$ cat src/rtl/operand_read_pkg.sv
// Shared types and defaults for the operand read stage. The optional
// register-write bypass is enabled by defining READ_BYPASS_EN.
package operand_read_pkg;

  localparam int W  = 32;
  localparam int NR = 16;
  localparam int RB = $clog2(NR);

  typedef logic [W-1:0]     regval_t;
  typedef logic [RB-1:0]    regaddr_t;
  typedef regval_t [NR-1:0] regfile_t;

  typedef enum logic [1:0] {
    IDLE,
    LOAD_L,
    LOAD_R,
    ISSUE
  } read_state_t;

endpackage

$ cat src/rtl/operand_read_select.sv
// Operand value mux: register 0 reads as zero, an optional bypass overrides the
// register file (READ_BYPASS_EN), otherwise the indexed register entry is used.
module operand_select #(
  parameter  int W  = 32,
  parameter  int NR = 16,
  localparam int RB = $clog2(NR)
) (
  input  logic [NR*W-1:0] registers_i,
  input  logic [RB-1:0]   index_i,
`ifdef READ_BYPASS_EN
  input  logic            bypass_enable_i,
  input  logic [RB-1:0]   bypass_register_i,
  input  logic [W-1:0]    bypass_value_i,
`endif
  output logic [W-1:0]    value_o
);

  always_comb begin
    value_o = registers_i[index_i*W +: W];
`ifdef READ_BYPASS_EN
    if (bypass_enable_i && (bypass_register_i == index_i)) value_o = bypass_value_i;
`endif
    // Zero check comes last so neither the file nor the bypass can override r0.
    if (index_i == '0) value_o = '0;
  end

endmodule

$ cat src/rtl/operand_read.sv
// Operand read stage: resolves register operands and fetches memory operands
// before handing the instruction to execute. Bypass ports exist with READ_BYPASS_EN.
module operand_read #(
  parameter  int W   = operand_read_pkg::W,
  parameter  int NR  = operand_read_pkg::NR,
  parameter  int OPW = 8,
  localparam int RB  = $clog2(NR)
) (
  input  logic            clock,
  input  logic            reset_n,
  input  logic [NR*W-1:0] registers,
  output logic            address_enable,
  output logic [W-1:0]    address,
  input  logic            data_valid,
  input  logic [W-1:0]    data,
  input  logic [W-1:0]    in_pc,
  input  logic [W-1:0]    in_adjustment,
  input  logic [RB-1:0]   in_destination,
  input  logic [RB-1:0]   in_left_register,
  input  logic [RB-1:0]   in_right_register,
  input  logic [OPW-1:0]  in_operation,
  input  logic [OPW-1:0]  in_adjustment_operation,
  input  logic            in_left_is_memory,
  input  logic            in_right_is_memory,
  input  logic            in_destination_is_memory,
  input  logic            in_has_flushed,
  input  logic            in_is_valid,
  output logic            in_hold,
  output logic [W-1:0]    out_pc,
  output logic [W-1:0]    out_adjustment,
  output logic [W-1:0]    out_left_value,
  output logic [W-1:0]    out_right_value,
  output logic [RB-1:0]   out_destination,
  output logic [OPW-1:0]  out_operation,
  output logic [OPW-1:0]  out_adjustment_operation,
  output logic            out_destination_is_memory,
  output logic            out_has_flushed,
  output logic            out_is_valid,
`ifdef READ_BYPASS_EN
  input  logic            bypass_enable,
  input  logic [RB-1:0]   bypass_register,
  input  logic [W-1:0]    bypass_value,
`endif
  input  logic            out_hold
);

  import operand_read_pkg::*;

  typedef struct packed {
    logic [W-1:0]   pc;
    logic [W-1:0]   adjustment;
    logic [W-1:0]   left_value;
    logic [W-1:0]   right_value;
    logic [RB-1:0]  destination;
    logic [OPW-1:0] operation;
    logic [OPW-1:0] adjustment_operation;
    logic           destination_is_memory;
    logic           has_flushed;
    logic           is_valid;
  } bundle_t;

  read_state_t  state_q, state_d;
  bundle_t      out_q, out_d, cap_q, cap_d, in_bundle;
  logic         cap_right_mem_q, cap_right_mem_d;
  logic         addr_en_q, addr_en_d;
  logic [W-1:0] addr_q, addr_d;
  logic [W-1:0] left_val, right_val;
  logic         any_memory, mem_ack;

  operand_select #(.W(W), .NR(NR)) u_left_sel (
    .registers_i       (registers),
    .index_i           (in_left_register),
`ifdef READ_BYPASS_EN
    .bypass_enable_i   (bypass_enable),
    .bypass_register_i (bypass_register),
    .bypass_value_i    (bypass_value),
`endif
    .value_o           (left_val)
  );

  operand_select #(.W(W), .NR(NR)) u_right_sel (
    .registers_i       (registers),
    .index_i           (in_right_register),
`ifdef READ_BYPASS_EN
    .bypass_enable_i   (bypass_enable),
    .bypass_register_i (bypass_register),
    .bypass_value_i    (bypass_value),
`endif
    .value_o           (right_val)
  );

  assign any_memory = in_left_is_memory | in_right_is_memory;
  assign mem_ack    = addr_en_q & data_valid;

  always_comb begin
    in_bundle.pc                    = in_pc;
    in_bundle.adjustment            = in_adjustment;
    in_bundle.left_value            = left_val;
    in_bundle.right_value           = right_val;
    in_bundle.destination           = in_destination;
    in_bundle.operation             = in_operation;
    in_bundle.adjustment_operation  = in_adjustment_operation;
    in_bundle.destination_is_memory = in_destination_is_memory;
    in_bundle.has_flushed           = in_has_flushed;
    in_bundle.is_valid              = in_is_valid;
  end

  // NOTE: every signal written here gets its hold value first; a path that
  // left one unassigned would infer a latch instead of combinational logic.
  always_comb begin
    state_d         = state_q;
    out_d           = out_q;
    cap_d           = cap_q;
    cap_right_mem_d = cap_right_mem_q;
    addr_en_d       = addr_en_q;
    addr_d          = addr_q;
    unique case (state_q)
      IDLE: if (!out_hold) begin
        if (in_is_valid && any_memory) begin
          // Register operands are frozen here; memory operands overwrite them later.
          cap_d           = in_bundle;
          cap_right_mem_d = in_right_is_memory;
          out_d.is_valid  = 1'b0;
          addr_en_d       = 1'b1;
          addr_d          = in_left_is_memory ? left_val : right_val;
          state_d         = in_left_is_memory ? LOAD_L : LOAD_R;
        end else begin
          out_d = in_bundle;
        end
      end
      LOAD_L: if (mem_ack) begin
        cap_d.left_value = data;
        if (cap_right_mem_q) begin
          addr_d  = cap_q.right_value;
          state_d = LOAD_R;
        end else begin
          addr_en_d = 1'b0;
          state_d   = ISSUE;
        end
      end
      LOAD_R: if (mem_ack) begin
        cap_d.right_value = data;
        addr_en_d         = 1'b0;
        state_d           = ISSUE;
      end
      ISSUE: if (!out_hold) begin
        out_d          = cap_q;
        out_d.is_valid = 1'b1;
        state_d        = IDLE;
      end
      default: state_d = IDLE;
    endcase
  end

  // NOTE: state registers use non-blocking assignments so every flop samples
  // the pre-edge values regardless of statement order.
  always_ff @(posedge clock) begin
    if (!reset_n) begin
      state_q         <= IDLE;
      out_q           <= '0;
      cap_q           <= '0;
      cap_right_mem_q <= 1'b0;
      addr_en_q       <= 1'b0;
      addr_q          <= '0;
    end else begin
      state_q         <= state_d;
      out_q           <= out_d;
      cap_q           <= cap_d;
      cap_right_mem_q <= cap_right_mem_d;
      addr_en_q       <= addr_en_d;
      addr_q          <= addr_d;
    end
  end

  assign in_hold = out_hold | (reset_n & (state_q != IDLE));

  assign address_enable            = addr_en_q;
  assign address                   = addr_q;
  assign out_pc                    = out_q.pc;
  assign out_adjustment            = out_q.adjustment;
  assign out_left_value            = out_q.left_value;
  assign out_right_value           = out_q.right_value;
  assign out_destination           = out_q.destination;
  assign out_operation             = out_q.operation;
  assign out_adjustment_operation  = out_q.adjustment_operation;
  assign out_destination_is_memory = out_q.destination_is_memory;
  assign out_has_flushed           = out_q.has_flushed;
  assign out_is_valid              = out_q.is_valid;

endmodule

$ cat config.mk
export PLATFORM = ihp-sg13g2
export DESIGN_NAME = operand_read
export DESIGN_NICKNAME = d
export VERILOG_FILES = /design/src/rtl/operand_read_pkg.sv /design/src/rtl/operand_read_select.sv /design/src/rtl/operand_read.sv
export SDC_FILE = /design/constraint.sdc
export NUM_CORES = 1
export LEC_CHECK = 0
export ABC_AREA = 0
export BUFFER_PORTS_ARGS = -buffer_cell sg13g2_buf_4
export CAP_MARGIN = 25
export CORE_MARGIN = 20
export CORE_UTILIZATION = 50
export CTS_BUF_LIST = sg13g2_buf_2 sg13g2_buf_4 sg13g2_buf_8
export DETAILED_ROUTE_END_ITERATION = 6
export PLACE_DENSITY = 0.81
export RECOVER_POWER = 50
export SLEW_MARGIN = 20
export SYNTH_ARGS = -nofsm -noshare
export SYNTH_HDL_FRONTEND = slang
export SYNTH_HIERARCHICAL = 1
export SYNTH_SLANG_ARGS = --single-unit
$ cat constraint.sdc
create_clock -name clock -period 3.8 [get_ports clock]
set_input_delay 0.57 -clock clock [delete_from_list [all_inputs] [get_ports clock]]
set_output_delay 0.57 -clock clock [all_outputs]
set_load 0.1 [all_outputs]
Word level (Yosys, flattened, before mapping) --
Index checks and enable logic that the tools add are counted.
Word-level totals: latch bits 0, ROM bits 0, memories 0, output and inout bits 185, bits in writable memories 0, flip-flop bits (word level) 338, word-level logic and storage cells 91
Cells by class: reductions and logical operators 17, add/subtract/negate cells 0, shifts and indexed selects 2, bitwise logic cells 5, eq/ne operators 11, magnitude comparators 0, multiply operators 0, mux-type cells 32, divide/modulo/power cells 0
Operator list (number):
- $shiftx 512x10->32 | 2
- $mux 151 | 2
- $pmux 151 s2 | 1
- $mux 32 | 8
- $pmux 32 s2 | 3
- $mux 87 | 2
- $mux 150 | 1
- $ne 2x2->1 const B | 8
- $mux 2 | 6
- $reduce_and 4->1 | 3
- $reduce_and 5->1 | 2
- $logic_not 4->1 | 2
- $pmux 2 s4 | 1
- $reduce_bool 2->1 | 4
- $mux 1 | 7
- $reduce_and 3->1 | 2
- $reduce_and 6->1 | 1
- $eq 2x2->1 const B | 2
- $pmux 1 s3 | 1
- $reduce_bool 3->1 | 1
- $and 1x1->1 | 2
- $eq 2x1->1 const B | 1
- $logic_not 2->1 | 1
- $or 1x1->1 | 2
- other kinds (2) | 2

Depth between registers and ports, before layout --
Gate-level depths: netlist of run 1.
word-level depth 6, gate-level depth with buffers 10, depth with buffers taken out 7

Hierarchy --
Netlist of run 1, hierarchy kept.
Modules (own cells, without submodules):
- operand_read | area each 30754.6 sq um, sequential area each 16509.2 sq um, cells each 1833, instances 1
- operand_select | area each 7847.3 sq um, sequential area each 0.0 sq um, cells each 332, instances 2

Worst setup path before layout of run 1 --
OpenSTA, ideal clock, no wires.
path kind input-to-output, start input reset_n, end output in_hold, arrival 1.689 ns, setup slack 1.541 ns, path buffers 3, required time 3.230 ns, stages on the path 5, cell sequence buf_2 > inv_1 > buf_2 > buf_1 > o21ai_1
On the way: longest elaborated chain between the ends 2
Ends and longest elaborated chain:
- start, declared | line operand_read.sv:10 | input logic reset_n,
- $and 1x1->1 | line operand_read.sv:175 | assign in_hold = out_hold | (reset_n & (state_q != IDLE));
- $or 1x1->1 | line operand_read.sv:175
- end, declared | line operand_read.sv:28 | output logic in_hold,
No other way between the ends.

Final worst setup path of run 1 --
start input in_left_register[1], end register out_q (netlist bit out_left_value[0])
On the way: longest elaborated chain between the ends 5
Ends and longest elaborated chain:
- start, declared | line operand_read.sv:19 | input logic [RB-1:0] in_left_register,
- $shiftx 512x10->32 / $logic_not 4->1 (equally long branches) | line operand_read_select.sv:19, operand_read_select.sv:24
- $mux 32 (*) | line operand_read_select.sv:24 | if (index_i == '0) value_o = '0;
- net left_val[0] | line operand_read.sv:67 | logic [W-1:0] left_val, right_val;
- $mux 150 (*) | line operand_read.sv:119 | if (in_is_valid && any_memory) begin
- $mux 151 (*) | line operand_read.sv:118 | IDLE: if (!out_hold) begin
- $pmux 151 s2 (*) | line operand_read.sv:117 | unique case (state_q)
- end signal, assigned | line operand_read.sv:167 | out_q <= out_d;
- end, declared | line operand_read.sv:63 | bundle_t out_q, out_d, cap_q, cap_d, in_bundle;
The timed path passes the listed nets; every way through them passes the cells marked *. The select of a mux whose other input is x is not followed. A chain may end at the register's enable or synchronous reset.

==> results.txt, run 1 <==
* Via count of the first global-routing pass: around 24000
* Headroom to the max-slew limit: 0.776
- Of the cells placed in the final design, the portion with a size suffix greater than 1 is 0.180.
- Crit-path max cell delay: 0.27 ns
- Counting buffers and inverters, the worst setup path is 11 cells deep.
- Finished Cell Area: 59500 sq um
- Site Rows: a little under 80
* Areal power density over the cells: roughly 160 nW/um^2
- Number of buffers added by the clock tree synthesis step: 52
- Worst Tran Pin Value: approximately 0.56 ns
- Count of buffers added by post-CTS timing repair for setup: 0
- At the placement stage, the worst setup path has a slack of approximately 1.3 ns.
* Routability congestion estimate from global placement: around 0.71
* Number of cells on the worst reg-to-reg path: 9
- For this run, the share of the core covered by cells in the final layout is 0.654.
- Entering global routing, the biggest net connects 9 pins.
* Total number of yosys warnings: 5
- The routed layout has around 23000 vias.
- Data arrives at the worst endpoint at 2.46 ns.
- Mean Syn Cell Area: between 15 and 20 sq um
- Placed cell area: about 59000 sq um
- Tap insertion was completed with 0 tapcells.
- Total count of max-transition violations in the final report: 0
- In the post-route analysis, the smallest setup slack over all paths is ~1.5 ns.
* DR WL/cell: 36.7 microns
- Number of cells on the worst hold path: 2
- STA classifies the critical path startpoint as an input pin.
- Layout-stage area growth over the synthesis result: 28.0%
- Hold buffers post-CTS: 0
- After synthesis the netlist holds a flip-flop and latch count of around 340.
- The worst setup path is captured at a flip-flop.
* Number of violations of the max-capacitance limit: 0
* Gate count after technology mapping: ~2500
- The cell family contributing the most delay on the critical path is buffers and inverters.
* Number of DRC markers in iteration 0: approximately 1400
- Clock-pin slew was measured on the worst setup and hold paths at ~0.03 ns.
- Maximum clock frequency: 0.439 GHz
- DRC violations left: 0
* CP max-delay cell: buf_1
- The floorplan step defined a core boundary enclosing around 90000 sq um.
- Data on the critical path is required at its endpoint by roughly 4.0 ns.
- Number of unique standard cell types used by synthesis: 29
- The tree is rooted in a buf_8.
- CTS Sinks: around 340
- The H-tree generated during clock tree synthesis spans 3 levels.
- Number of buffers added on ports: ~800
- During I/O placement, the number of pins put on the boundary was 830.
* Clock Tree Buf Depth: 3
* WL Metal2: approximately 65000 microns
- Worst clock skew: between 0.01 and 0.015 ns
- Overall die width: about 340 microns
- For this run, the total global-route usage over all layers was measured as 0.147.
- The analysis attributes to cell leakage a power of between 2000 and 2500 nW.
- Number of endpoints failing setup at the final stage: 0
- Summed over all layers, the routed wires come to 139000 microns.
* Status: completed
- For this run, the register share of the synthesized area comes to 0.355.
- Max-fanout violation count: 0
- Count of fill cells added during filler insertion: approximately 4500
- Number of nets in the finished design: ~4400
* Number of nets with antenna violations after routing: 0
* CTS-repair resized insts: 0
- Diode count: 0
- The count of endpoints failing hold in the final timing report was 0.
* Number of iterations in the first detailed-routing pass: 7
- TritonCTS built the clock tree.
* Initial Utilization: 0.511
* DR vias/cell: about 6.1
- Placed wire-length estimate: ~120000 microns
- The die covers 119000 sq um.
- Vertical die dimension: around 340 microns
- Hold timing on the final database bottoms out at a slack of 0.285 ns.
- Start-to-end type of the worst setup path: input pin to flip-flop
- The worst-case IR drop observed on VDD is around 0.0036 V.
* Cell mode on critical path: buf_1
- Maximum fanout count along the critical path: 8
- Number of antenna violations at the first check in global routing: 0
- Setup repair after global routing left no endpoint under its margin.
- Setup TNS after final layout: 0 ns
- Synthesized cell area: 46500 sq um
- Clock insertion delay at the later pin of the skew report: 0.31 ns
- Period utilization: 0.599
* Most frequent cells in the layout: 612 x buf_4, 532 x buf_1, 470 x mux2_1, 337 x dfrbpq_1, 337 x tiehi
- The library cell used most frequently in the layout, excluding fill and tap cells, is buf_4.
* Global route total overflow: 0
* Metal4 wirelength from detailed routing: 6870 microns
* Time the worst path needs with I/O delays and setup: 2.28 ns
- Sum of Metal3 wire segment lengths after detailed routing: 67300 microns
* Total buffers and inverters traversed by the critical path: 5
- List of cells traversed by the critical path: buf_4 -> buf_1 -> buf_1 -> buf_1 -> buf_1 -> mux2_1 -> mux4_1 -> mux2_1 -> mux2_1 -> o21ai_1 -> a21oi_1
- Worst Hold Class: flip-flop to flip-flop
* Global-route wire length before repair: 195000 microns
[worst register-to-register path, stage delays in order, from the launching register on]
cell	delay [ns]
dfrbpq_1	0.23
buf_1	0.14
and2_1	0.10
a22oi_1	0.37
buf_1	0.26
buf_1	0.20
buf_1	0.19
buf_1	0.19
o21ai_1	0.10
a21oi_1	0.08
[state kept, by name, indices dropped and copies added, names as in the netlist]
signal / cells
state_q: 2
out_has_flushed: 1
out_right_value: 32
out_operation: 8
address: 32
address_enable: 1
out_destination_is_memory: 1
cap_q: 150
out_adjustment: 32
out_left_value: 32
out_destination: 4
cap_right_mem_q: 1
out_pc: 32
out_is_valid: 1
out_adjustment_operation: 8
[path summary, 6_finish.rpt]
path	start	endpoint	slack (ns)
setup / recovery	in_left_register[1]	out_left_value[0]$_SDFFE_PN0P_	1.52
hold / removal	out_pc[17]$_SDFFE_PN0P_	out_pc[17]$_SDFFE_PN0P_	0.28
setup reg to reg	state_q[0]$_SDFFE_PN0P_	out_pc[25]$_SDFFE_PN0P_	1.79
hold reg to reg	out_pc[17]$_SDFFE_PN0P_	out_pc[17]$_SDFFE_PN0P_	0.28
[metal layers]
metal   up-vias  track usage  part of all wire
Metal5        -     0.000433            0.0013
Metal4        8       0.0116             0.049
Metal3      738        0.255              0.48
Metal2    10600        0.330              0.46
Metal1    11800            -                 -
[through the flow]
step | std cells | power (W)
5_1_grt | 3785 | 0.00998
2_1_floorplan | 2833 | 0.00693
4_1_cts | 3785 | 0.00979
3_5_place_dp | 3726 | 0.00779
3_3_place_gp | 3726 | 0.00774
6_report | 3785 | 0.00967
[power breakdown]
part	switching [W]	internal (W)	total, W
Sequential	0.0000765	0.00511	0.00518
Combinational	0.00144	0.00102	0.00246
Clock	0.000917	0.00111	0.00203
[logic make-up (layout without fill, tap and decap cells)]
logic type | after synthesis | after routing | synth area share
muxes | 662 | 662 | 0.341
buffers and inverters | 481 | 1433 | 0.103
DFF | 337 | 337 | 0.355
other | 1 | 337 | 0.000156
AOI/OAI and AO/OA | 657 | 657 | 0.137
and+or+nand+nor | 359 | 359 | 0.0624
[synthesized netlist by cell type]
library cell,instances,area (sq um)
nand2_2,1,10.9
dfrbpq_1,337,16500
nand3b_1,1,12.7
nor4_2,1,21.8
a22oi_1,33,358
or3_1,1,12.7
o21ai_1,284,2580
nand2b_1,1,9.07
buf_1,100,726
nand4_1,32,348
inv_1,222,1210
nor2_1,37,269
a21oi_1,272,2470
nor2b_1,1,9.07
buf_8,28,660
nand3_1,2,18.1
nor3_2,1,16.3
mux4_1,192,7320
nor2b_2,1,12.7
buf_16,22,998
nand2_1,210,1520
buf_2,68,617
tiehi,1,7.26
mux2_1,470,8530
nor3_1,1,9.07
and2_1,69,626
a21o_1,2,25.4
a221oi_1,66,958
buf_4,41,595
[area by class of cell]
type | count | area, sq um | share of cell area
inverters | 222 | 1210 | 0.0203
clock inverters | 2 | 23.6 | 0.000397
clock buffers | 57 | 1340 | 0.0226
flip-flops and latches | 337 | 16500 | 0.278
repair buffers | 1152 | 12800 | 0.216
tie cells | 337 | 2450 | 0.0411
multi-input cells | 1678 | 25100 | 0.422
Note: power is estimated with default switching activity, not from simulation.
==> run 2: changes to the inputs <==
--- a/config.mk
+++ b/config.mk
@@ -12,7 +12,7 @@
 export CORE_UTILIZATION = 50
 export CTS_BUF_LIST = sg13g2_buf_2 sg13g2_buf_4 sg13g2_buf_8
 export DETAILED_ROUTE_END_ITERATION = 6
-export PLACE_DENSITY = 0.81
+export PLACE_DENSITY = 0.84
 export RECOVER_POWER = 50
 export SLEW_MARGIN = 20
 export SYNTH_ARGS = -nofsm -noshare
==> constraint.sdc (replaced) <==
create_clock -name clock -period 2 [get_ports clock]
set_input_delay 0.3 -clock clock [delete_from_list [all_inputs] [get_ports clock]]
set_output_delay 0.3 -clock clock [all_outputs]
set_load 0.1 [all_outputs]
==> run 2 against run 1 <==
Compared with the run above: clock skew fell by 0.0042 ns; die area did not move; clock power up 90%; global-route usage increased by 0.34 points; sequential share of layout area decreased by 0.56 points; setup slack lost 1.3 ns; utilization is 1.3 points higher; clock-buffer cell count unchanged; non-clock buffer count rose by 85; critical path depth decreased by 2; largest power group unchanged.
==> results.txt, run 2 (synthesized netlist as in run 1, its figures left out) <==
- The global-route wire length before repair was 200000 microns (+2.6%).
* Share of post-route cells with drive strength above 1: 0.198 (+0.0185)
- Setup slack after layout: 0.215 ns (-1.31 ns)
* Placed wire-length estimate: 123000 microns (+2.3%)
- The total negative setup slack came to 0 ns (unchanged).
- Time the worst path needs with I/O delays and setup: approximately 1.8 ns
* Commonest non-fill, non-tap cell in the layout: buf_4
- Hold buffers post-CTS: 0 (unchanged)
* Count of buffers added by post-CTS timing repair for setup: 0 (unchanged)
- Leaving out fill and tap cells, the most frequent cells in the layout are 624 x buf_4, 530 x buf_1, 470 x mux2_1, 337 x dfrbpq_1, 337 x tiehi.
- Number of antenna violations at the first check in global routing: 0 (unchanged)
* Number of DRC markers in iteration 0: 1534 (+8.1%)
- The TritonCTS buffer count is 52 (unchanged).
- The total of max-cap violations is 0 (unchanged).
* Max reg flops: 150 (unchanged)
* Total Die Area: 119000 sq um (unchanged)
- Status: completed
- Worst Min Path Start: in_adjustment[14]
- The power density of the placed cells was 305 nW/um^2 (+87%).
- The worst-case clock buffer depth was 3 (unchanged).
- STA classifies the critical path endpoint as a flip-flop.
* Number of iterations in the first detailed-routing pass: 5 (-2)
- Number of nets in the finished design: 4510 (+1.9%)
- The most critical setup path has its startpoint at in_left_register[1].
- Via count of the first global-routing pass: 24700 (+3.0%)
- Maximum fanout count along the critical path: 8 (unchanged)
- Period utilization: 0.893
- Diode count: 0 (unchanged)
* Kind of cell adding the most delay to the critical path: buffers and inverters
- Number of endpoints failing setup at the final stage: 0 (unchanged)
- On the critical path, the stage with the largest delay is an instance of buf_1.
- The tightest min-delay check is of the input pin to flip-flop type.
* Register containing the most flip-flops in the final layout: cap_q
- Finished Cell Area: 60700 sq um (+2.1%)
* Maximum clock frequency: 0.560 GHz
- The required time at the worst-slack endpoint came to 2.19 ns (-1.79 ns).
* Total buffers and inverters traversed by the critical path: 3 (-2)
- The setup slack at placement came to -0.0514 ns (-1.34 ns).
- Headroom to the max-slew limit: 0.788 (+0.0123)
* DR WL/cell: 36.7 microns (-0.11%)
- Layout-stage area growth over the synthesis result: 30.7%
* CORE AREA: 90900 sq um (unchanged)
- DRC violations left: 0 (unchanged)
* Overall die width: 345 microns (unchanged)
* Nature of the critical path startpoint: input pin
* Worst clock skew: 0.00596 ns (-0.00420 ns)
* Total length of routed wires: 142000 microns (+2.1%)
- Well-tap cell count: 0 (unchanged)
- By startpoint and endpoint, the worst setup path is classified as input pin to flip-flop.
- Worst hold slack: 0.163 ns (-0.122 ns)
- The number of placed I/O pins came to 830 (unchanged).
- Worst Tran Pin Value: 0.532 ns (-0.0309 ns)
* Vertical die dimension: 345 microns (unchanged)
- The count of antenna-violating nets left after detailed routing is 0 (unchanged).
* Count of endpoints failing hold in the final timing report: 0 (unchanged)
- The number of max-fanout violations in the final report came to 0 (unchanged).
- The final-report max-slew violation count came to 0 (unchanged).
- Number of buffers added on ports: 797 (unchanged)
- Initial Utilization: 0.511 (unchanged)
- The total number of clock tree sinks was 337 (unchanged).
* Global route total overflow: 0 (unchanged)
- The highest ir drop seen on vdd is 0.00733 V (+100%).
- Site Rows: 79 (unchanged)
- The routability congestion estimate from global placement is 0.712 (+0.81%).
* Arrival @ worst endpoint: 1.97 ns (-0.49 ns)
- CTS tree: built
* Clock insertion delay at the later pin of the skew report: 0.31 ns (about the same)
- The total via count in the routed design is 24000 (+3.7%).
- CTS-repair resized insts: 0 (unchanged)
- The largest net degree at the start of global routing came to 9 (unchanged).
- DR vias/cell: 6.20 (+1.4%)
- List of cells traversed by the critical path: buf_1 -> buf_1 -> buf_1 -> mux4_1 -> mux2_1 -> mux2_1 -> mux2_1 -> o21ai_1 -> a21oi_1
* Placed cell area: 60800 sq um (+2.2%)
- Clock-pin transition on the worst setup and hold timing paths: 0.04 ns (about the same)
* RSZ-0062 raised after global routing: false
- Clock root buffer: buf_8
- The startpoint identified for the worst register-to-register timing path is state_q[0]$_SDFFE_PN0P_.
- Total power draw: 0.0185 W (+91%)
* Total Routing Usage GR: 0.151 (+0.00343)
* Number of H-tree levels: 3 (unchanged)
- Leakage: 2350 nW (-1.5%)
* Crit-path max cell delay: 0.28 ns (about the same)
[run 2: routing by layer]
metal	vias up	routed length, microns	track usage
Metal3	917	67600	0.257
Metal4	14	7850	0.00937
Metal5	-	49	0
Metal1	12000	-	-
Metal2	11100	66400	0.345
[run 2: area by class of cell]
cell class | instances | area (sq um)
tie cells | 337 | 2450
fillers | 4313 | 30200
multi-input cells | 1678 | 25100
repair buffers | 1237 | 14000
clock buffers | 57 | 1340
clock inverters | 2 | 23.6
flip-flops and latches | 337 | 16500
inverters | 222 | 1210
[run 2: stage by stage]
stage               utilization  instances
floorplan                     -       2833
global placement          0.669       3809
detailed placement        0.669       3811
CTS                       0.684       3870
global route              0.668       3870
finish                    0.668       3870
[run 2: power by group]
| group | internal, W | total (W) | switching [W] |
|---|---|---|---|
| sequential | 0.00970 | 0.00986 | 0.000153 |
| combinational | 0.00202 | 0.00479 | 0.00277 |
| clock | 0.00211 | 0.00385 | 0.00174 |
[run 2: worst min-delay path, cell delays in order]
cell	delay, ns
buf_4	0.06
nand2_1	0.03
a21oi_1	0.05
[run 2: path summary, 6_finish.rpt]
path	endpoint	slack, ns	cells past startpoint
min	cap_q[101]$_SDFFE_PN0P_	0.16	3
min reg2reg	out_pc[23]$_SDFFE_PN0P_	0.28	2
max	out_left_value[1]$_SDFFE_PN0P_	0.21	9
max reg2reg	cap_q[78]$_SDFFE_PN0P_	0.27	7
